`src/rtl/simplex_pkg.sv`:
```
// Shared definitions for the simplex solver and its tableau loader.
//   calc_nrows / calc_ncols : tableau geometry, also used by the solver
//   FP_ONE / FP_ZERO        : IEEE-754 single-precision constants
//   fp_neg                  : sign flip that writes both zeros as +0
//   loader_state_t          : loader FSM states
package simplex_pkg;

  localparam logic [31:0] FP_ONE  = 32'h3F80_0000;
  localparam logic [31:0] FP_ZERO = 32'h0000_0000;

  typedef enum logic [1:0] {
    ST_IDLE = 2'd0,
    ST_FILL = 2'd1,
    ST_DONE = 2'd2
  } loader_state_t;

  // Constraint rows: each equality becomes a +row and a -row.
  function automatic int calc_nrows(input int nrleqmax, input int nreqmax);
    return nrleqmax + 2 * nreqmax;
  endfunction

  // Columns: decision variables, one slack per constraint row, then RHS.
  function automatic int calc_ncols(input int ncoefmax, input int nrows);
    return ncoefmax + nrows + 1;
  endfunction

  // Negating a zero of either sign yields +0 so the solver never sees -0.
  function automatic logic [31:0] fp_neg(input logic [31:0] v);
    if (v[30:0] == 31'd0) return FP_ZERO;
    return {~v[31], v[30:0]};
  endfunction

endpackage

```
`src/rtl/simplex_row_buf.sv`:
```
// Holds the +row of the equality being loaded so the -row can be
// produced without re-reading the stream.
//   clk     : clock
//   wr_en   : write strobe
//   wr_addr : write index (coefficient index, or NCOEFMAX for RHS)
//   wr_data : word to store
//   rd_addr : read index
//   rd_data : combinational read data
module simplex_row_buf #(
  parameter int DATA_WIDTH = 32,
  parameter int DEPTH      = 3,
  parameter int ADDR_W     = $clog2(DEPTH)
) (
  input  logic                  clk,
  input  logic                  wr_en,
  input  logic [ADDR_W-1:0]     wr_addr,
  input  logic [DATA_WIDTH-1:0] wr_data,
  input  logic [ADDR_W-1:0]     rd_addr,
  output logic [DATA_WIDTH-1:0] rd_data
);

  logic [DATA_WIDTH-1:0] mem [DEPTH];

  always_ff @(posedge clk) begin
    if (wr_en) mem[wr_addr] <= wr_data;
  end

  assign rd_data = mem[rd_addr];

endmodule

```
`src/rtl/simplex_tableau_loader.sv`:
```
// Converts a serial LP problem stream into the initial simplex tableau,
// writing one cell per cycle in row-major order.
//   clk_i, rstn_i        : clock, asynchronous active-low reset
//   start_i, cfg_*_i     : load request and active problem dimensions
//   in_valid_i/in_data_i : stream words, accepted when in_ready_o is high
//   wr_en_o/row/col/data : registered tableau write port
//   busy_o               : load in progress
//   done_o, cfg_err_o    : completion / rejected-start pulses
module simplex_tableau_loader
  import simplex_pkg::*;
#(
  parameter int  DATA_WIDTH = 32,
  parameter int  NCOEFMAX   = 2,
  parameter int  NREQMAX    = 1,
  parameter int  NRLEQMAX   = 1,
  localparam int NROWS      = calc_nrows(NRLEQMAX, NREQMAX),
  localparam int NCOLS      = calc_ncols(NCOEFMAX, NROWS),
  localparam int ROW_W      = $clog2(NROWS + 1),
  localparam int COL_W      = $clog2(NCOLS),
  localparam int NCOEF_W    = $clog2(NCOEFMAX + 1),
  localparam int NRLEQ_W    = $clog2(NRLEQMAX + 1),
  localparam int NREQ_W     = $clog2(NREQMAX + 1)
) (
  input  logic                  clk_i,
  input  logic                  rstn_i,
  input  logic                  start_i,
  input  logic [NCOEF_W-1:0]    cfg_ncoef_i,
  input  logic [NRLEQ_W-1:0]    cfg_nrleq_i,
  input  logic [NREQ_W-1:0]     cfg_nreq_i,
  input  logic                  in_valid_i,
  input  logic [DATA_WIDTH-1:0] in_data_i,
  output logic                  in_ready_o,
  output logic                  wr_en_o,
  output logic [ROW_W-1:0]      wr_row_o,
  output logic [COL_W-1:0]      wr_col_o,
  output logic [DATA_WIDTH-1:0] wr_data_o,
  output logic                  busy_o,
  output logic                  done_o,
  output logic                  cfg_err_o
);

  localparam int          BUF_AW     = $clog2(NCOEFMAX + 1);
  localparam logic [31:0] L_NCOEFMAX = 32'(NCOEFMAX);
  localparam logic [31:0] L_NRLEQMAX = 32'(NRLEQMAX);
  localparam logic [31:0] L_NREQMAX  = 32'(NREQMAX);
  localparam logic [31:0] L_NROWS    = 32'(NROWS);
  localparam logic [31:0] L_RHS      = 32'(NCOLS - 1);

  loader_state_t         state, state_next;
  logic [ROW_W-1:0]      row, row_next;
  logic [COL_W-1:0]      col, col_next;
  logic [NCOEF_W-1:0]    ncoef, ncoef_next;
  logic [NRLEQ_W-1:0]    nrleq, nrleq_next;
  logic [NREQ_W-1:0]     nreq, nreq_next;

  logic                  cfg_bad, consume, buf_sel, advance;
  logic [DATA_WIDTH-1:0] cell_data, buf_rd;
  logic [BUF_AW-1:0]     buf_addr;
  logic [31:0]           r_x, c_x, eq_off;
  logic                  is_coef, is_rhs, is_slack;

  assign r_x      = 32'(row);
  assign c_x      = 32'(col);
  assign eq_off   = r_x - L_NRLEQMAX;
  assign is_coef  = c_x < 32'(ncoef);
  assign is_rhs   = c_x == L_RHS;
  assign is_slack = c_x == L_NCOEFMAX + r_x;
  assign buf_addr = is_rhs ? BUF_AW'(NCOEFMAX) : BUF_AW'(col);

  assign cfg_bad = (32'(cfg_ncoef_i) == 32'd0) || (32'(cfg_ncoef_i) > L_NCOEFMAX) ||
                   (32'(cfg_nrleq_i) > L_NRLEQMAX) || (32'(cfg_nreq_i) > L_NREQMAX);

  // Decode the cell at (row, col): whether it takes a stream word, whether
  // it feeds the equality buffer, and the value to write.
  always_comb begin
    consume   = 1'b0;
    buf_sel   = 1'b0;
    cell_data = FP_ZERO;
    if (r_x < L_NRLEQMAX) begin
      if (r_x < 32'(nrleq)) begin
        if (is_coef || is_rhs) begin
          consume   = 1'b1;
          cell_data = in_data_i;
        end else if (is_slack) begin
          cell_data = FP_ONE;
        end
      end
    end else if (r_x < L_NROWS) begin
      // eq_off[0] distinguishes the +row (even) from its negated twin.
      if ((eq_off >> 1) < 32'(nreq)) begin
        if (is_coef || is_rhs) begin
          if (!eq_off[0]) begin
            consume   = 1'b1;
            buf_sel   = 1'b1;
            cell_data = in_data_i;
          end else begin
            cell_data = fp_neg(buf_rd);
          end
        end else if (is_slack) begin
          cell_data = FP_ONE;
        end
      end
    end else begin
      if (is_coef) begin
        consume   = 1'b1;
        cell_data = fp_neg(in_data_i);
      end
    end
  end

  assign in_ready_o = (state == ST_FILL) && consume;
  assign advance    = (state == ST_FILL) && (!consume || in_valid_i);
  assign busy_o     = (state == ST_FILL);

  simplex_row_buf #(
    .DATA_WIDTH(DATA_WIDTH),
    .DEPTH     (NCOEFMAX + 1),
    .ADDR_W    (BUF_AW)
  ) u_row_buf (
    .clk    (clk_i),
    .wr_en  (advance && buf_sel),
    .wr_addr(buf_addr),
    .wr_data(in_data_i),
    .rd_addr(buf_addr),
    .rd_data(buf_rd)
  );

  // Next-state logic: latch the config on an accepted start, then walk
  // the tableau row-major, moving only when the current cell completes.
  always_comb begin
    state_next = state;
    row_next   = row;
    col_next   = col;
    ncoef_next = ncoef;
    nrleq_next = nrleq;
    nreq_next  = nreq;
    case (state)
      ST_IDLE: begin
        if (start_i && !cfg_bad) begin
          state_next = ST_FILL;
          row_next   = '0;
          col_next   = '0;
          ncoef_next = cfg_ncoef_i;
          nrleq_next = cfg_nrleq_i;
          nreq_next  = cfg_nreq_i;
        end
      end
      ST_FILL: begin
        if (advance) begin
          if (32'(col) == L_RHS) begin
            col_next = '0;
            if (32'(row) == L_NROWS) state_next = ST_DONE;
            else                     row_next   = row + ROW_W'(1);
          end else begin
            col_next = col + COL_W'(1);
          end
        end
      end
      ST_DONE: begin
        state_next = ST_IDLE;
        row_next   = '0;
      end
      default: state_next = ST_IDLE;
    endcase
  end

  // State, counters and the registered write/status outputs.
  always_ff @(posedge clk_i or negedge rstn_i) begin
    if (!rstn_i) begin
      state     <= ST_IDLE;
      row       <= '0;
      col       <= '0;
      ncoef     <= '0;
      nrleq     <= '0;
      nreq      <= '0;
      wr_en_o   <= 1'b0;
      wr_row_o  <= '0;
      wr_col_o  <= '0;
      wr_data_o <= '0;
      done_o    <= 1'b0;
      cfg_err_o <= 1'b0;
    end else begin
      state     <= state_next;
      row       <= row_next;
      col       <= col_next;
      ncoef     <= ncoef_next;
      nrleq     <= nrleq_next;
      nreq      <= nreq_next;
      wr_en_o   <= advance;
      if (advance) begin
        wr_row_o  <= row;
        wr_col_o  <= col;
        wr_data_o <= cell_data;
      end
      done_o    <= (state == ST_DONE);
      cfg_err_o <= (state == ST_IDLE) && start_i && cfg_bad;
    end
  end

endmodule

```
`config.mk`:
```
export PLATFORM = ihp-sg13g2
export DESIGN_NAME = simplex_tableau_loader
export DESIGN_NICKNAME = d
export VERILOG_FILES = /design/src/rtl/simplex_pkg.sv /design/src/rtl/simplex_row_buf.sv /design/src/rtl/simplex_tableau_loader.sv
export SDC_FILE = /design/constraint.sdc
export NUM_CORES = 1
export LEC_CHECK = 0
export BUFFER_PORTS_ARGS = -buffer_cell sg13g2_buf_2
export CAP_MARGIN = 25
export CORE_MARGIN = 22
export CORE_UTILIZATION = 39
export CTS_CLUSTER_SIZE = 6
export DETAILED_ROUTE_END_ITERATION = 12
export MAX_ROUTING_LAYER = Metal4
export PLACE_DENSITY_LB_ADDON = 0.05
export SETUP_SLACK_MARGIN = 0.5
export SLEW_MARGIN = 15
export SYNTH_ARGS = -nofsm -noshare
export SYNTH_HDL_FRONTEND = slang
export SYNTH_SLANG_ARGS = --single-unit
```
`constraint.sdc`:
```
create_clock -name clk_i -period 1.6 [get_ports clk_i]
set_clock_uncertainty 0.15 [all_clocks]
set_input_delay 0.16 -clock clk_i [delete_from_list [all_inputs] [get_ports clk_i]]
set_output_delay 0.16 -clock clk_i [all_outputs]
set_load 0.03 [all_outputs]
```
`ihp-sg13g2_excerpts/config.mk`:
```
# From ihp-sg13g2/config.mk (excerpt)
# The design's config.mk overrides what is set with ?=.
export DONT_USE_CELLS += \
sg13g2_lgcp_1 \
sg13g2_sighold \
sg13g2_slgcp_1 \
sg13g2_dfrbp_2
export CORE_MARGIN ?= 17.5
export PLACE_DENSITY ?= 0.65
export MIN_ROUTING_LAYER    ?= Metal2
export MAX_ROUTING_LAYER    ?= Metal5
```
`ihp-sg13g2_excerpts/tech.lef`:
```
# From ihp-sg13g2/lef/sg13g2_tech.lef (excerpt)
LAYER Metal2
  TYPE ROUTING ;
  DIRECTION VERTICAL ;
  PITCH 0.48 ;
  WIDTH 0.20 ;
END Metal2
LAYER Metal3
  TYPE ROUTING ;
  DIRECTION HORIZONTAL ;
  PITCH 0.42 ;
  WIDTH 0.20 ;
END Metal3
LAYER Metal4
  TYPE ROUTING ;
  DIRECTION VERTICAL ;
  PITCH 0.48 ;
  WIDTH 0.20 ;
END Metal4
LAYER Metal5
  TYPE ROUTING ;
  DIRECTION HORIZONTAL ;
  PITCH 0.42 ;
  WIDTH 0.20 ;
END Metal5
# From ihp-sg13g2/lef/sg13g2_stdcell.lef (excerpt)
SITE CoreSite
  CLASS CORE ;
  SIZE 0.48 BY 3.78 ;
END CoreSite
```
`ihp-sg13g2_excerpts/setRC.tcl`:
```
# From ihp-sg13g2/setRC.tcl (excerpt)
# Resistance in kohm and capacitance in pF, per um of wire. Final timing uses extracted values instead.
set_layer_rc -layer Metal2 -resistance 2.53519E-03 -capacitance 1.69121E-04
set_layer_rc -layer Metal3 -resistance 1.54329E-03 -capacitance 1.82832E-04
set_layer_rc -layer Metal4 -resistance 6.31424E-04 -capacitance 1.66454E-04
set_layer_rc -layer Metal5 -resistance 6.84051E-04 -capacitance 8.57431E-05
set_wire_rc -signal -resistance 2.07259E-03 -capacitance 1.73072E-04
set_wire_rc -clock -resistance 2.48603E-03 -capacitance 1.44812E-04
```
`ihp-sg13g2_excerpts/cells.lib`:
```
/* Parts of the Liberty data used for synthesis and timing (excerpt, values as in the source).
   Cells: for some kinds of gate, the type with the most instances after synthesis (run 1). Some
   cells of the worst setup path after synthesis (run 1) are included. Some of that path's arcs have
   their delay table, with only the index points near the path's slews and loads. Of an arc's
   conditions, only those that set its delay on the path are kept. Everything else is left out. */
/* ihp-sg13g2/lib/sg13g2_stdcell_typ_1p20V_25C.lib */
library (sg13g2_stdcell_typ_1p20V_25C) {
  delay_model : table_lookup;
  capacitive_load_unit (1,pf);
  leakage_power_unit : "1pW";
  time_unit : "1ns";
  voltage_unit : "1V";
  nom_temperature : 25;
  nom_voltage : 1.2;
  operating_conditions (sg13g2_stdcell_typ_1p20V_25C) {
    process : 1;
    temperature : 25;
    voltage : 1.2;
  }
  lu_table_template (TIMING_DELAY_7x7ds1) {
    variable_1 : input_net_transition;
    variable_2 : total_output_net_capacitance;
  }
  cell (sg13g2_a22oi_1) {
    area : 10.8486;
    pin (Y) {
      direction : "output";
      function : "!((A1*A2)+(B1*B2))";
      timing () {
        related_pin : "B1";
        timing_sense : negative_unate;
        timing_type : combinational;
        when : "(A1 * !A2)";
        cell_fall (TIMING_DELAY_7x7ds1) {
          index_1 ("0.0186, 0.0966");
          index_2 ("0.001, 0.0234");
          values ( \
            "0.0392895, 0.132523", \
            "0.0650739, 0.169775" \
          );
        }
      }
    }
    pin (A1) {
      direction : "input";
      capacitance : 0.00310361;
      rise_capacitance : 0.00308057;
      fall_capacitance : 0.00312665;
    }
    pin (A2) {
      direction : "input";
      capacitance : 0.00309569;
      rise_capacitance : 0.00314706;
      fall_capacitance : 0.00304433;
    }
    pin (B1) {
      direction : "input";
      capacitance : 0.00303787;
      rise_capacitance : 0.00317505;
      fall_capacitance : 0.0029007;
    }
    pin (B2) {
      direction : "input";
      capacitance : 0.00301539;
      rise_capacitance : 0.00307879;
      fall_capacitance : 0.002952;
    }
  }
  cell (sg13g2_buf_8) {
    area : 23.5872;
    pin (X) {
      direction : "output";
      function : "A";
      timing () {
        related_pin : "A";
        timing_sense : positive_unate;
        timing_type : combinational;
        cell_rise (TIMING_DELAY_7x7ds1) {
          index_1 ("0.0186, 0.0966, 0.174");
          index_2 ("0.001, 0.1872");
          values ( \
            "0.0558704, 0.128711", \
            "0.0936785, 0.167695", \
            "0.118276, 0.194256" \
          );
        }
      }
    }
    pin (A) {
      direction : "input";
      capacitance : 0.00856578;
      rise_capacitance : 0.00870885;
      fall_capacitance : 0.00842272;
    }
  }
  cell (sg13g2_dfrbpq_1) {
    area : 48.9888;
    cell_leakage_power : 510.516;
    pin (Q) {
      direction : "output";
      function : "IQ";
      timing () {
        related_pin : "CLK";
        timing_sense : non_unate;
        timing_type : rising_edge;
        cell_fall (TIMING_DELAY_7x7ds1) {
          index_1 ("0.0186, 0.0966");
          index_2 ("0.001, 0.0234");
          values ( \
            "0.154285, 0.209118", \
            "0.191894, 0.246853" \
          );
        }
      }
    }
    pin (CLK) {
      direction : "input";
      capacitance : 0.00276968;
      rise_capacitance : 0.00296935;
      fall_capacitance : 0.00253673;
    }
    pin (D) {
      direction : "input";
      capacitance : 0.00141962;
      rise_capacitance : 0.00140953;
      fall_capacitance : 0.00142972;
    }
    pin (RESET_B) {
      direction : "input";
      capacitance : 0.00508666;
      rise_capacitance : 0.00509659;
      fall_capacitance : 0.00507838;
    }
    ff (IQ,IQN) {
      clear : "RESET_B'";
      clocked_on : "CLK";
      next_state : "D";
    }
  }
  cell (sg13g2_mux2_1) {
    area : 18.144;
    cell_leakage_power : 246.339;
    pin (X) {
      direction : "output";
      function : "(!S*A0)+(S*A1)";
      timing () {
        related_pin : "S";
        timing_sense : negative_unate;
        timing_type : combinational;
        when : "(A0 * !A1)";
        cell_fall (TIMING_DELAY_7x7ds1) {
          index_1 ("0.0186, 0.0966");
          index_2 ("0.001, 0.0234");
          values ( \
            "0.138607, 0.204684", \
            "0.171992, 0.237997" \
          );
        }
      }
    }
    pin (A0) {
      direction : "input";
      capacitance : 0.00278055;
      rise_capacitance : 0.00282301;
      fall_capacitance : 0.00273808;
    }
    pin (A1) {
      direction : "input";
      capacitance : 0.00288461;
      rise_capacitance : 0.0029269;
      fall_capacitance : 0.00284232;
    }
    pin (S) {
      direction : "input";
      capacitance : 0.00505031;
      rise_capacitance : 0.00509659;
      fall_capacitance : 0.00500403;
    }
  }
  cell (sg13g2_nand2_1) {
    area : 7.2576;
    cell_leakage_power : 81.2456;
    pin (Y) {
      direction : "output";
      function : "!(A*B)";
    }
    pin (A) {
      direction : "input";
      capacitance : 0.00288593;
      rise_capacitance : 0.00292764;
      fall_capacitance : 0.00284422;
    }
    pin (B) {
      direction : "input";
      capacitance : 0.00297812;
      rise_capacitance : 0.00309603;
      fall_capacitance : 0.0028602;
    }
  }
  cell (sg13g2_nand3b_1) {
    area : 12.7008;
    pin (Y) {
      direction : "output";
      function : "!(!A_N*B*C)";
      timing () {
        related_pin : "A_N";
        timing_sense : positive_unate;
        timing_type : combinational;
        cell_rise (TIMING_DELAY_7x7ds1) {
          index_1 ("0.0186, 0.0966, 0.174");
          index_2 ("0.001, 0.0234, 0.039");
          values ( \
            "0.0549079, 0.1195, 0.162832", \
            "0.088347, 0.153572, 0.19705", \
            "0.109583, 0.17525, 0.218786" \
          );
        }
      }
    }
    pin (A_N) {
      direction : "input";
      capacitance : 0.00222256;
      rise_capacitance : 0.00225252;
      fall_capacitance : 0.00219259;
    }
    pin (B) {
      direction : "input";
      capacitance : 0.00297309;
      rise_capacitance : 0.00307879;
      fall_capacitance : 0.00286738;
    }
    pin (C) {
      direction : "input";
      capacitance : 0.00298984;
      rise_capacitance : 0.00311115;
      fall_capacitance : 0.00286853;
    }
  }
  cell (sg13g2_nor2b_2) {
    area : 12.7008;
    pin (Y) {
      direction : "output";
      function : "!(A+!B_N)";
      timing () {
        related_pin : "A";
        timing_sense : negative_unate;
        timing_type : combinational;
        cell_rise (TIMING_DELAY_7x7ds1) {
          index_1 ("0.0186, 0.0966");
          index_2 ("0.001, 0.0468");
          values ( \
            "0.0307219, 0.166918", \
            "0.0513053, 0.202243" \
          );
        }
      }
    }
    pin (A) {
      direction : "input";
      capacitance : 0.00567165;
      rise_capacitance : 0.00582798;
      fall_capacitance : 0.00551533;
    }
    pin (B_N) {
      direction : "input";
      capacitance : 0.00268047;
      rise_capacitance : 0.00272502;
      fall_capacitance : 0.00263592;
    }
  }
  cell (sg13g2_o21ai_1) {
    area : 9.072;
    pin (Y) {
      direction : "output";
      function : "!((A1+A2)*B1)";
      timing () {
        related_pin : "A2";
        timing_sense : negative_unate;
        timing_type : combinational;
        cell_rise (TIMING_DELAY_7x7ds1) {
          index_1 ("0.0186, 0.0966, 0.174");
          index_2 ("0.001, 0.0234, 0.039");
          values ( \
            "0.0584838, 0.216364, 0.323736", \
            "0.0878974, 0.251992, 0.359716", \
            "0.108542, 0.286795, 0.394957" \
          );
        }
      }
    }
    pin (A1) {
      direction : "input";
      capacitance : 0.00337155;
      rise_capacitance : 0.00346418;
      fall_capacitance : 0.00327892;
    }
    pin (A2) {
      direction : "input";
      capacitance : 0.0033406;
      rise_capacitance : 0.00352754;
      fall_capacitance : 0.00315366;
    }
    pin (B1) {
      direction : "input";
      capacitance : 0.00320963;
      rise_capacitance : 0.00329962;
      fall_capacitance : 0.00311964;
    }
  }
}
```
# --- After elaboration in Yosys (flattened, before gate mapping) ---
# Memories as Yosys holds them, arrays and structs flattened.
# Cells that the tools add are included.
totals:
  register_bits: 51
  memories: 1
  ramBits: 96
  out_inout_bits: 42
  inputBits: 40
memory_table:
  columns: ["memory", "words", "width", "rd", "rd_ports_with_merged_regs", "wr", "line", "source"]
  rows:
  - ["u_row_buf.mem", 3, 32, 1, 0, 1, "simplex_row_buf.sv:22", "logic [DATA_WIDTH-1:0] mem [DEPTH];"]
classes:
  order_cmp: 6
  n_reduce_logical: 21
  bitwise: 2
  addsub: 4
  eq_ne: 10
  mux: 50
op_table:
  columns: ["op", "count"]
  rows:
  - ["$mux W32", 12]
  - ["$logic_not A31 Y1", 2]
  - ["$lt A31 B1 Y1", 1]
  - ["$mux W30", 1]
  - ["$mux W1", 22]
  - ["$mux W2", 9]
  - ["$mux W3", 3]
  - ["$logic_and A1 B1 Y1", 6]
  - ["$ne A2 B1 Y1 const B", 3]
  - ["$pmux W2 S3", 1]
  - ["$pmux W3 S2", 1]
  - ["$reduce_and A5 Y1", 1]
  - ["$eq A2 B2 Y1 const B", 2]
  - ["$logic_not A2 Y1", 2]
  - ["$ne A2 B2 Y1 const B", 2]
  - ["$pmux W2 S2", 1]
  - ["$reduce_and A4 Y1", 1]
  - ["$add A2 B2 Y3 const A", 1]
  - ["$add A3 B1 Y3 const B", 1]
  - ["$eq A3 B3 Y1", 1]
  - ["$eq A3 B3 Y1 const B", 1]
  - ["$logic_or A1 B1 Y1", 3]
  - ["$lt A3 B2 Y1", 1]
  - ["$reduce_and A3 Y1", 1]
  - ["12 further kinds", 14]

# --- Depth between registers and ports, before layout ---
# Gate-level depths: netlist (run 1).
# An unclocked memory read counts as a cell.
depth:
  ltp_word: 16
  depth_mapped: 12
  mapped_depth_nobuf: 7

# --- Hierarchy ---
# From an unflattened synthesis (run 1), not the netlist that was laid out.
hier_totals:
  cells_unflattened: 674
  area_unflattened_um2: 13165.8
modules_own_cells:
  columns: ["module", "area_per_inst_um2", "cells_each", "instances"]
  rows:
  - ["simplex_row_buf", 7854.5, 350, 1]
  - ["simplex_tableau_loader", 5311.2, 324, 1]

# --- Worst setup path before layout (run 1) ---
# Ideal clock, no wire load.
synth_path:
  path_type: "reg2reg"
  startpoint: "register col[1]"
  endpoint: "memory u_row_buf.mem[0][10]"
  arrival_ns: 1.359
  n_path_buf: 5
  slack_ns: -0.031
  period_less_slack_ns: 1.631
  setup_time_ns: 0.122
  path_stages_with_launch: 13
  required_time_ns: 1.328
  cell_sequence: "dfrbpq_1 > buf_8 > nor2b_2 > buf_8 > a22oi_1 > a21oi_2 > a22oi_1 > o21ai_1 > buf_4 > nand3b_1 > buf_4 > buf_8 > mux2_1"
synth_via:
  elab_chain_cells: 12
  elab_cells_between_ends: 19
  classes_between: "order compare (1); eq/ne (1); mux (12); reduce/logical (5)"
synth_lines:
  columns: ["element", "line", "source"]
  rows:
  - ["start, declared", "simplex_tableau_loader.sv:51", "logic [COL_W-1:0] col, col_next;"]
  - ["start signal, assigned", "simplex_tableau_loader.sv:185", "col <= col_next;"]
  - ["$lt A3 B2 Y1 or $eq A3 B3 Y1 (tied branches)", "simplex_tableau_loader.sv:65, simplex_tableau_loader.sv:66", null]
  - ["$logic_or A1 B1 Y1", "simplex_tableau_loader.sv:81, simplex_tableau_loader.sv:91", null]
  - ["$mux W1", "simplex_tableau_loader.sv:91", "if (is_coef || is_rhs) begin"]
  - ["$mux W1", "simplex_tableau_loader.sv:90", "if ((eq_off >> 1) < 32'(nreq)) begin"]
  - ["$mux W1", "simplex_tableau_loader.sv:88", "end else if (r_x < L_NROWS) begin"]
  - ["$mux W1", "simplex_tableau_loader.sv:79", "if (r_x < L_NRLEQMAX) begin"]
  - ["$logic_not A1 Y1", "simplex_tableau_loader.sv:112", "assign advance = (state == ST_FILL) && (!consume || in_valid_i);"]
  - ["$logic_or A1 B1 Y1", "simplex_tableau_loader.sv:112", null]
  - ["$logic_and A1 B1 Y1", "simplex_tableau_loader.sv:112", null]
  - ["$logic_and A1 B1 Y1", "simplex_tableau_loader.sv:121", ".wr_en (advance && buf_sel),"]
  - ["$mux W1", "simplex_row_buf.sv:25", "if (wr_en) mem[wr_addr] <= wr_data;"]
  - ["$mux W1 (not written as such)", "simplex_row_buf.sv:25", null]
  - ["end, declared", "simplex_row_buf.sv:22", null]
# Parallel ways exist; a longest one is shown, timed or not.

# --- Worst setup path after layout (run 1) ---
layout_path:
  startpoint: "register col[0]"
  endpoint: "memory u_row_buf.mem[2][22]"
# Same word-level chain as after synthesis.

# --- The excerpt's cells in the synthesized netlist (run 1) ---
synth_cell_usage:
  columns: ["cell_type", "count", "total_area_um2"]
  rows:
  - ["dfrbpq_1", 147, 7201.4]
  - ["nand2_1", 106, 769.3]
  - ["mux2_1", 103, 1868.8]
  - ["a22oi_1", 74, 802.8]
  - ["o21ai_1", 44, 399.2]
  - ["buf_8", 9, 212.3]
  - ["nand3b_1", 3, 38.1]
  - ["nor2b_2", 2, 25.4]
  - ["types not in the excerpt (19)", 150, 1326.3]
  - ["all cells", 638, 12643.6]

# --- Worst setup path after synthesis (run 1), arc by arc ---
# Ideal clock, no wire load.
synth_path_start:
  path_type: "reg2reg"
  launch_clk_at_ns: 0.0000
synth_path_arcs:
  columns: ["cell_type", "arc", "edge_in_out", "input_transition_ns", "output_load_pF", "arc_delay_ns", "t_out_ns"]
  rows:
  - ["dfrbpq_1", "CLK->Q", "rise->fall", 0.0000, 0.0084, 0.1635, 0.1635]
  - ["buf_8", "A->X", "fall->fall", 0.0358, 0.0326, 0.0824, 0.2459]
  - ["nor2b_2", "A->Y", "fall->rise", 0.0283, 0.0087, 0.0565, 0.3024]
  - ["buf_8", "A->X", "rise->rise", 0.0552, 0.0224, 0.0820, 0.3844]
  - ["a22oi_1", "A2->Y", "rise->fall", 0.0263, 0.0088, 0.0849, 0.4693]
  - ["a21oi_2", "A2->Y", "fall->rise", 0.0833, 0.0092, 0.0988, 0.5681]
  - ["a22oi_1", "B1->Y", "rise->fall", 0.0703, 0.0092, 0.0931, 0.6612]
  - ["o21ai_1", "A2->Y", "fall->rise", 0.0830, 0.0064, 0.1220, 0.7832]
  - ["buf_4", "A->X", "rise->rise", 0.1066, 0.0295, 0.1401, 0.9234]
  - ["nand3b_1", "A_N->Y", "rise->rise", 0.0493, 0.0039, 0.0763, 0.9997]
  - ["buf_4", "A->X", "rise->rise", 0.0523, 0.0363, 0.1179, 1.1176]
  - ["buf_8", "A->X", "rise->rise", 0.0537, 0.0510, 0.0926, 1.2102]
  - ["mux2_1", "S->X", "rise->fall", 0.0399, 0.0014, 0.1490, 1.3591]
synth_path_end:
  arrival_ns: 1.3591
  required_time_ns: 1.3283
  slack_ns: -0.0308

==> results of run 1 <==
per-layer routing:
| layer | GRT usage, % | part of all wire, % | wire length, um |
|---|---|---|---|
| Metal2 | 19.0 | 50 | 15700 |
| Metal3 | 14.2 | 47 | 14800 |
| Metal4 | 0 | 2.1 | 664 |
| Metal5 | - | 0 | 0 |
worst min-delay path by stage:
stage	start	end	slack [ps]	cells past startpoint
6_report	cfg_ncoef_i[0]	cfg_err_o$_DFF_PN0_	-70	3
5_1_grt	cfg_ncoef_i[0]	cfg_err_o$_DFF_PN0_	-70	3
2_1_floorplan	rstn_i	cfg_err_o$_DFF_PN0_	110	0
3_3_place_gp	wr_row_o[1]$_DFFE_PN0P_	wr_row_o[1]$_DFFE_PN0P_	120	2
4_1_cts	cfg_ncoef_i[0]	cfg_err_o$_DFF_PN0_	-80	3
3_5_place_dp	wr_data_o[2]$_DFFE_PN0P_	wr_data_o[2]$_DFFE_PN0P_	130	2
timing repair:
action,in CTS,in global routing
gates resized for setup,99,49
setup buffers,36,9
endpoints found under the hold margin,133,1
setup endpoints to repair,143,145
pin swaps,30,33
report_power, final:
group	total, W	switching (W)	internal (W)
clock	0.00430	0.00131	0.00299
sequential	0.00743	0.000478	0.00696
combinational	0.00652	0.00309	0.00343
sequential cells by signal, indices dropped and copies added, names as in the netlist:
name	cells
nrleq	1
row	2
wr_row_o	2
wr_data_o	32
wr_col_o	3
state	2
nreq	1
done_o	1
cfg_err_o	1
u_row_buf.mem	96
wr_en_o	1
ncoef	2
col	3
logic make-up after synthesis:
family | after synthesis
AO/OA/AOI/OAI | 127
XOR/XNOR | 1
buffers and inverters | 68
flip-flops | 147
multiplexers | 103
other | 1
AND/OR/NAND/NOR | 191
cells in the mapped netlist (9+ instances only):
cell      count
buf_8         9
nor2b_1      34
buf_1        28
a22oi_1      74
nand2_1     106
nor4_1       14
dfrbpq_1    147
nor2_1       12
mux2_1      103
inv_1        19
o21ai_1      44
cell type report:
class | count | area share [%]
Inverter | 19 | 0.596
Clock inverter | 13 | 0.375
Sequential cell | 147 | 38.2
Tie cell | 96 | 3.69
Clock buffer | 49 | 7.96
Multi-Input combinational cell | 422 | 26.2
Timing Repair Buffer | 317 | 23.0
stage by stage:
stage	hold WS [ps]	setup TNS [ps]	utilization [%]	power (W)	setup WS, ps
3_3_place_gp	125	-13270	47.3	0.0124	-256
2_1_floorplan	107	-87.2	-	0.0103	-1.49
4_1_cts	-83.0	-14440	58.0	0.0178	-172
6_report	-65.1	-23400	59.2	0.0183	-229
3_5_place_dp	126	-32720	47.3	0.0125	-486
5_1_grt	-68.0	-36830	59.2	0.0191	-343
worst register-to-register path: stages, from the launching register on:
cell and delay (ps):
dfrbpq_2 200, buf_8 80, nor2b_2 40, o21ai_1 120
nand3b_1 130, a22oi_1 150, o21ai_1 120, buf_1 90
buf_2 70, nand3b_1 130, buf_8 130, buf_16 80
buf_16 80, mux2_1 140
==> impl_metrics.toml, run 1 <==
[placed_design]
place_inst = 916
port_buffers = 81
routabilityCongestion = 0.643
place.detailed.hpwl_um = 22400
place_area_um2 = 15100

[grt]
grt_pass1_wl_um = 46700
grt_use_total_pct = 11.3
antenna_found_initial = 0
grt-ovfl-total = 0
grt_max_degree = 17
grt_pass1_vias = 6591

[synth]
ys_ff_latch = 147
yosysTopAreaCell = "dfrbpq_1"
synth_area_um2 = 12600
synth_comb_area_leader = "multiplexers"
avgSynthCellArea_um2 = 19.8
synth_area_leaders = "dfrbpq_1 (57%), mux2_1 (15%), a22oi_1 (6.3%)"
synth_compound_area_share_pct = 10.3
postSynthCellCount = 638
synthXorXnorAreaFrac_pct = 0.115
ys_types = 27
synth_ff_type = "dfrbpq_1"
synth-simple-area-share_pct = 12.6
yosysSeqAreaShare_pct = 57.0
yosysTopAreaCellShare_pct = 57.0
yosys_warnings = 1
synth_mux_area_share_pct = 14.8

[critical_path]
crit_type = "reg -> reg"
cp.arrival_ps = 1930
path_buf_inv = 6
worst-path-stages = 13
path_cells = "buf_8 > nor2b_2 > o21ai_1 > nand3b_1 > a22oi_1 > o21ai_1 > buf_1 > buf_2 > nand3b_1 > buf_8 > buf_16 > buf_16 > mux2_1"
reg2regPathDepth = 13
crit_required_ps = 1700
crit_slowest_cell = "dfrbpq_2"
crit_path_start = "col[0]$_DFFE_PN0P_"
r2r_slack_ps = -230
cp-end-kind = "flip-flop"
cp_max_fo = 8
cp-endpoint = "u_row_buf.mem[2][22]$_DFFE_PP_"
timing.rr.start = "col[0]$_DFFE_PN0P_"
cp_top_family = "buffers and inverters"
slowest_delay_ps = 200
startpoint_type = "flip-flop"
reg2reg_to = "u_row_buf.mem[2][22]$_DFFE_PP_"

[die]
die-area_um2 = 50200
core_um2 = 31900
row_count = 47
pin_count = 82
nWellTaps = 0
die_y_um = 224
die_x_um = 224
start_util_pct = 39.7

[run]
cap_violations = 0

[timing]
finalHoldViolations = 1
rsz0062_at_grt = "true"
finalHoldWorstSlack_ps = -65.1
drv_fanout = 1
setup_viol = 137
fmax_ghz = 0.547
post-route-period-util_pct = 114
finalCriticalPeriod_ps = 1830
final_max_slew_viol_count = 0
layout_setup_ws_ps = -229
worst_pin_slew_ps = 331
slew_headroom_pct = 86.8

[power_and_ir_drop]
power_density_nw_per_um2 = 967
peakVddDrop_v = 0.0102
power_leakage_nw = 967

[layout]
post-route-cell-area_um2 = 18900
seqCellArea_um2 = 7210
fillers = 1695
layout_commonest_cell = "dfrbpq_1"
fin_cells = 1063
layout_common_cells = "dfrbpq_1 (143), mux2_1 (103), buf_1 (100)"
diodes = 0
syn_to_final_growth_pct = 49.4
drive_gt1_share_pct = 25.7
nets = 1092
multi_input_area_um2 = 4960

[clock_network]
clock_latency_ps = 370
clock_path_buffers = 3
htreeDepth = 5
cts.sinks = 147
ctsHoldBuffers = 40
tritoncts = "done"
clkSlewWorstSetupHoldPaths_ps = 30
numCtsBuffers = 49
clock-root-buffer = "buf_8"

[detailed_routing]
drt_iter0_markers = 277
vias_per_cell = 5.62
vias = 5975
drc_errors = 0
ant_nets = 0
post_drt_wl_per_cell_um = 29.3
drt_first_pass_iters = 4
routed_wl_um = 31200

[hold_path]
hp-class = "in -> reg"

[status]
violations = "hold timing, fanout limit, setup timing"
status = "finished with violations"
Note: power is estimated with default switching activity, not from simulation.
==> run 2: changes to the inputs <==
--- a/config.mk
+++ b/config.mk
@@ -11,6 +11,7 @@
 export CORE_UTILIZATION = 39
 export CTS_CLUSTER_SIZE = 6
 export DETAILED_ROUTE_END_ITERATION = 12
+export HOLD_SLACK_MARGIN = 0.1
 export MAX_ROUTING_LAYER = Metal4
 export PLACE_DENSITY_LB_ADDON = 0.05
 export SETUP_SLACK_MARGIN = 0.5
==> impl_metrics.toml, run 2 (synthesized netlist as in run 1, its figures left out) <==
[timing]
fmax_ghz = 0.549
final_max_slew_viol_count = 0
rsz0062_at_grt = "true"
finalHoldWorstSlack_ps = -63.9
finalHoldViolations = 1
setup_viol = 137
worst_pin_slew_ps = 320
post-route-period-util_pct = 114
fin_setup_tns_ps = -22560
finalCriticalPeriod_ps = 1820
layout_setup_ws_ps = -222
slew_headroom_pct = 87.2
drv_fanout = 1

[layout]
top_regs = "u_row_buf.mem: 96 flops, wr_data_o: 32 flops"
layout_commonest_cell = "dfrbpq_1"
layout_common_cells = "dfrbpq_1 (143), mux2_1 (103), buf_1 (100)"
seqCellArea_um2 = 7210
regMostFlops = "u_row_buf.mem"
multi_input_area_um2 = 4960
syn_to_final_growth_pct = 49.1
largest_register_ffs = 96
fin_cells = 1061
diodes = 0
fillers = 1696
drive_gt1_share_pct = 25.7
nets = 1090

[placed_design]
port_buffers = 81
place.detailed.hpwl_um = 22400
pre_cts_ws_ps = -486
routabilityCongestion = 0.643
place_inst = 916

[critical_path]
cp.arrival_ps = 1920
cp-endpoint = "u_row_buf.mem[2][22]$_DFFE_PP_"
reg2reg_to = "u_row_buf.mem[2][22]$_DFFE_PP_"
crit_type = "reg -> reg"
cp-end-kind = "flip-flop"
crit_path_start = "col[0]$_DFFE_PN0P_"
crit_required_ps = 1700
startpoint_type = "flip-flop"
timing.rr.start = "col[0]$_DFFE_PN0P_"
r2r_slack_ps = -220
cp_max_fo = 8
reg2regPathDepth = 13

[die]
pin_count = 82
row_count = 47
die-area_um2 = 50200
die_y_um = 224
start_util_pct = 39.7
die_x_um = 224
core_um2 = 31900
nWellTaps = 0

[power_and_ir_drop]
peakVddDrop_v = 0.0102
power_density_nw_per_um2 = 968
power_leakage_nw = 968

[detailed_routing]
routed_wl_um = 31100
vias_per_cell = 5.61
drt_iter0_markers = 266
wl_metal3_um = 14800
drc_errors = 0
post_drt_wl_per_cell_um = 29.3
vias = 5952
ant_nets = 0
metal4WireLength_um = 637
drt-metal2-wl_um = 15700
drt_first_pass_iters = 4

[status]
status = "finished with violations"
violations = "hold timing, fanout limit, setup timing"

[grt]
grt_pass1_vias = 6579
grt_pass1_wl_um = 46600
grt_max_degree = 17
grt-ovfl-total = 0
grt_use_total_pct = 11.3
antenna_found_initial = 0

[clock_network]
clock-root-buffer = "buf_8"
clkSlewWorstSetupHoldPaths_ps = 30
numCtsBuffers = 49
htreeDepth = 5
clock_latency_ps = 370
tritoncts = "done"
cts.sinks = 147
clock_path_buffers = 3
ctsHoldBuffers = 38

[hold_path]
hp-class = "in -> reg"

[run]
cap_violations = 0
## run 2: changes by cell type in the layout (fill, tap and decap cells not counted), sizes merged
cell         delta
dlygate4sd3     -2
## run 2: worst min path at each step
stage / start / end / slack, ps / cells past startpoint
detailed placement: wr_data_o[2]$_DFFE_PN0P_ / wr_data_o[2]$_DFFE_PN0P_ / 130 / 2
global route: cfg_ncoef_i[0] / cfg_err_o$_DFF_PN0_ / -70 / 3
global placement: wr_row_o[1]$_DFFE_PN0P_ / wr_row_o[1]$_DFFE_PN0P_ / 120 / 2
finish: cfg_ncoef_i[0] / cfg_err_o$_DFF_PN0_ / -60 / 3
CTS: cfg_ncoef_i[0] / cfg_err_o$_DFF_PN0_ / -80 / 3
floorplan: rstn_i / cfg_err_o$_DFF_PN0_ / 110 / 0
## run 2: critical path, cell delays in order, from the launching register on
cell,delay [ps]
dfrbpq_2,210
buf_8,80
nor2b_2,40
o21ai_1,120
nand3b_1,130
a22oi_1,140
o21ai_1,120
buf_1,90
buf_2,70
nand3b_1,130
buf_8,130
buf_16,80
buf_16,80
mux2_1,130
## run 2: where the power goes
part           internal, W  total [W]  switching [W]
combinational      0.00343    0.00653        0.00310
clock              0.00299    0.00430        0.00131
sequential         0.00696    0.00743       0.000476
total               0.0134     0.0183        0.00489
## run 2: cell type report
class                   count  share of cell area [%]
flip-flops and latches    147                    38.2
repair buffers            315                    22.8
clock buffers              49                    7.98
clock inverters            13                   0.375
inverters                  19                   0.597
multi-input cells         422                    26.3
tie cells                  96                    3.70
## run 2: metal layers
metal,track usage [%],vias up,share of wire (%)
Metal3,14.2,83,47
Metal4,0,0,2.0
Metal1,-,3121,-
Metal5,-,-,0
Metal2,18.9,2748,50
## run 2: metrics by stage
stage	util [%]	power, W	cell area (um^2)
2_1_floorplan	-	0.0103	13600
3_3_place_gp	47.3	0.0124	15100
3_5_place_dp	47.3	0.0125	15100
4_1_cts	57.9	0.0178	18500
5_1_grt	59.1	0.0191	18900
6_report	59.1	0.0183	18900
## run 2: what timing repair did
item | CTS | global route
cloned | 0 | 0
endpoints found under the hold margin | 153 | 3
setup buffers | 36 | 9
endpoints found under the setup margin | 143 | 145
gates resized for setup | 99 | 49
pin swaps | 30 | 32
==> run 3: changes to the inputs <==
--- a/config.mk
+++ b/config.mk
@@ -7,9 +7,10 @@
 export LEC_CHECK = 0
 export BUFFER_PORTS_ARGS = -buffer_cell sg13g2_buf_2
 export CAP_MARGIN = 25
+export CORE_ASPECT_RATIO = 2
 export CORE_MARGIN = 22
 export CORE_UTILIZATION = 39
-export CTS_CLUSTER_SIZE = 6
+export CTS_CLUSTER_SIZE = 8
 export DETAILED_ROUTE_END_ITERATION = 12
 export HOLD_SLACK_MARGIN = 0.1
 export MAX_ROUTING_LAYER = Metal4
@@ -18,4 +19,5 @@
 export SLEW_MARGIN = 15
 export SYNTH_ARGS = -nofsm -noshare
 export SYNTH_HDL_FRONTEND = slang
+export SYNTH_HIERARCHICAL = 1
 export SYNTH_SLANG_ARGS = --single-unit
==> impl_metrics.toml, run 3 <==
[clock_network]
ctsHoldBuffers = 37
clock_path_buffers = 3
tritoncts = "done"
clkSlewWorstSetupHoldPaths_ps = 30
htreeDepth = 5
clock_latency_ps = 370
cts.sinks = 147
clock-root-buffer = "buf_8"
numCtsBuffers = 49

[timing]
drv_fanout = 1
fin_setup_tns_ps = -25240
fmax_ghz = 0.537
finalCriticalPeriod_ps = 1860
final_max_slew_viol_count = 0
setup_viol = 132
layout_setup_ws_ps = -262
rsz0062_at_grt = "true"
worst_pin_slew_ps = 315
finalHoldWorstSlack_ps = 20.3
post-route-period-util_pct = 116
finalHoldViolations = 0
slew_headroom_pct = 87.5

[run]
cap_violations = 0

[grt]
grt_max_degree = 17
grt_pass1_vias = 6918
grt_pass1_wl_um = 50700
antenna_found_initial = 0
grt-ovfl-total = 0
grt_use_total_pct = 12.0

[placed_design]
routabilityCongestion = 0.660
place_area_um2 = 16000
place.detailed.hpwl_um = 24400
port_buffers = 81

[detailed_routing]
ant_nets = 0
vias_per_cell = 5.96
post_drt_wl_per_cell_um = 29.7
drc_errors = 0
drt-metal2-wl_um = 18900
drt_iter0_markers = 357
metal4WireLength_um = 1670
routed_wl_um = 33600
drt_first_pass_iters = 4
vias = 6743
wl_metal3_um = 13000

[power_and_ir_drop]
p_int_w = 0.0126
sequentialPowerShare_pct = 40.3
peakVddDrop_v = 0.0140
power_density_nw_per_um2 = 912
clkPwrFrac_pct = 24.8
p_switching_w = 0.00486
power.total_w = 0.0174
power_frac_comb_pct = 34.8
switching_share_pct = 27.9
power_leakage_nw = 1040

[layout]
top_regs = "u_row_buf/mem: 96 flops, wr_data_o: 32 flops"
syn_to_final_growth_pct = 45.0
largest_register_ffs = 96
diodes = 0
post-route-util_pct = 57.3
drive_gt1_share_pct = 23.3
layout_common_cells = "dfrbpq_1 (143), buf_1 (142), buf_2 (113)"
post-route-cell-area_um2 = 19100
regMostFlops = "u_row_buf/mem"
nets = 1159
layout_commonest_cell = "dfrbpq_1"

[die]
pin_count = 82
nWellTaps = 0
die-area_um2 = 52800
die_y_um = 304
start_util_pct = 39.5
row_count = 68
die_x_um = 174
core_um2 = 33300

[synth]
avgSynthCellArea_um2 = 19.5
yosysSeqAreaShare_pct = 54.7
synth_ff_type = "dfrbpq_1"
yosysTopAreaCellShare_pct = 54.7
synth_area_leaders = "dfrbpq_1 (55%), mux2_1 (14%), o21ai_1 (4.3%)"
synth_most_common_cell = "dfrbpq_1"
synth_area_um2 = 13200
yosysTopAreaCell = "dfrbpq_1"
postSynthCellCount = 674
ys_types = 36
ys_ff_latch = 147
yosys_warnings = 4
synth_common_cells = "dfrbpq_1 (147), mux2_1 (105), o21ai_1 (63)"

[critical_path]
crit_type = "reg -> reg"
startpoint_type = "flip-flop"
crit_required_ps = 1690
cp-end-kind = "flip-flop"
cp_max_fo = 7
cp.arrival_ps = 1950

[status]
status = "finished with violations"
violations = "fanout limit, setup timing"

[hold_path]
hp-class = "in -> reg"
[run 3: cell types whose count changed in the layout (fill, tap and decap cells not counted), moves of 5 or more]
cell,change
nand2_1,-46
buf_1,+42
a22oi_1,-39
a21oi_1,+38
a221oi_1,+33
inv_1,+21
o21ai_1,+19
nand2_2,-18
buf_2,+15
buf_8,-12
buf_16,-10
a21oi_2,+5
nand3_1,+5
[run 3: power by group through the flow]
| stage | registers (W) | clock network [W] | logic (W) |
|---|---|---|---|
| floorplan | 0.00728 | 0 | 0.00296 |
| global placement | 0.00704 | 0 | 0.00521 |
| detailed placement | 0.00706 | 0 | 0.00529 |
| CTS | 0.00703 | 0.00436 | 0.00589 |
| global route | 0.00711 | 0.00455 | 0.00658 |
| finish | 0.00703 | 0.00432 | 0.00606 |
[run 3: what timing repair did]
item | 4_1_cts | 5_1_grt
setup buffers | 36 | 22
hold endpoints to repair | 150 | 5
pin swaps | 26 | 30
setup endpoints to repair | 146 | 145
gates resized for setup | 66 | 17
[run 3: layer usage]
| layer | GRT usage [%] | share of wire, % |
|---|---|---|
| Metal5 | - | 0 |
| Metal2 | 23.8 | 56 |
| Metal3 | 11.8 | 39 |
| Metal4 | 0.323 | 5.0 |
[run 3: cell families after synthesis]
logic type,synth area share [%]
xor gates and xnor gates,0.110
other,0.0551
AOI/OAI and AO/OA,14.5
DFF,54.7
buffers and inverters,5.91
muxes,14.8
and+or+nand+nor,9.96
[run 3: worst paths after layout]
path                                               start                        end  slack [ps]  cells after the start
worst max-delay path                  col[2]$_DFFE_PN0P_   wr_data_o[5]$_DFFE_PN0P_        -260                     18
worst min-delay path                      cfg_ncoef_i[1]        cfg_err_o$_DFF_PN0_          20                      4
worst max register to register        col[2]$_DFFE_PN0P_   wr_data_o[5]$_DFFE_PN0P_        -260                     18
worst min register to register  wr_data_o[9]$_DFFE_PN0P_   wr_data_o[9]$_DFFE_PN0P_         150                      2
max in group asynchronous                         rstn_i   wr_data_o[9]$_DFFE_PN0P_         560                      4
min in group asynchronous                         rstn_i  wr_data_o[30]$_DFFE_PN0P_         290                      2
[run 3: critical path, cell delays in order, from the launching register on]
cell and delay, ps:
dfrbpq_2 200, nand2_2 60, and2_2 110, buf_8 90
buf_16 80, nor2b_2 50, a21oi_2 30, o21ai_1 180
buf_1 120, buf_1 70, buf_1 60, buf_1 60
buf_1 60, buf_1 60, buf_1 60, buf_1 60
buf_1 60, a221oi_1 70, a22oi_1 100
[run 3: final cells by class]
class                   instances  area (um^2)
inverters                      42          259
clock inverters                13         70.8
fillers                      1783        14200
repair buffers                350         4020
tie cells                      96          697
flip-flops and latches        147         7210
clock buffers                  50         1510
multi-input cells             433         5330
[run 3: through the flow]
stage                     setup slack [ps]  cells
after floorplan                       -305    769
after global placement                -340    973
after detailed placement              -350    973
after CTS                             -231   1109
after global routing                  -368   1131
final                                 -262   1131
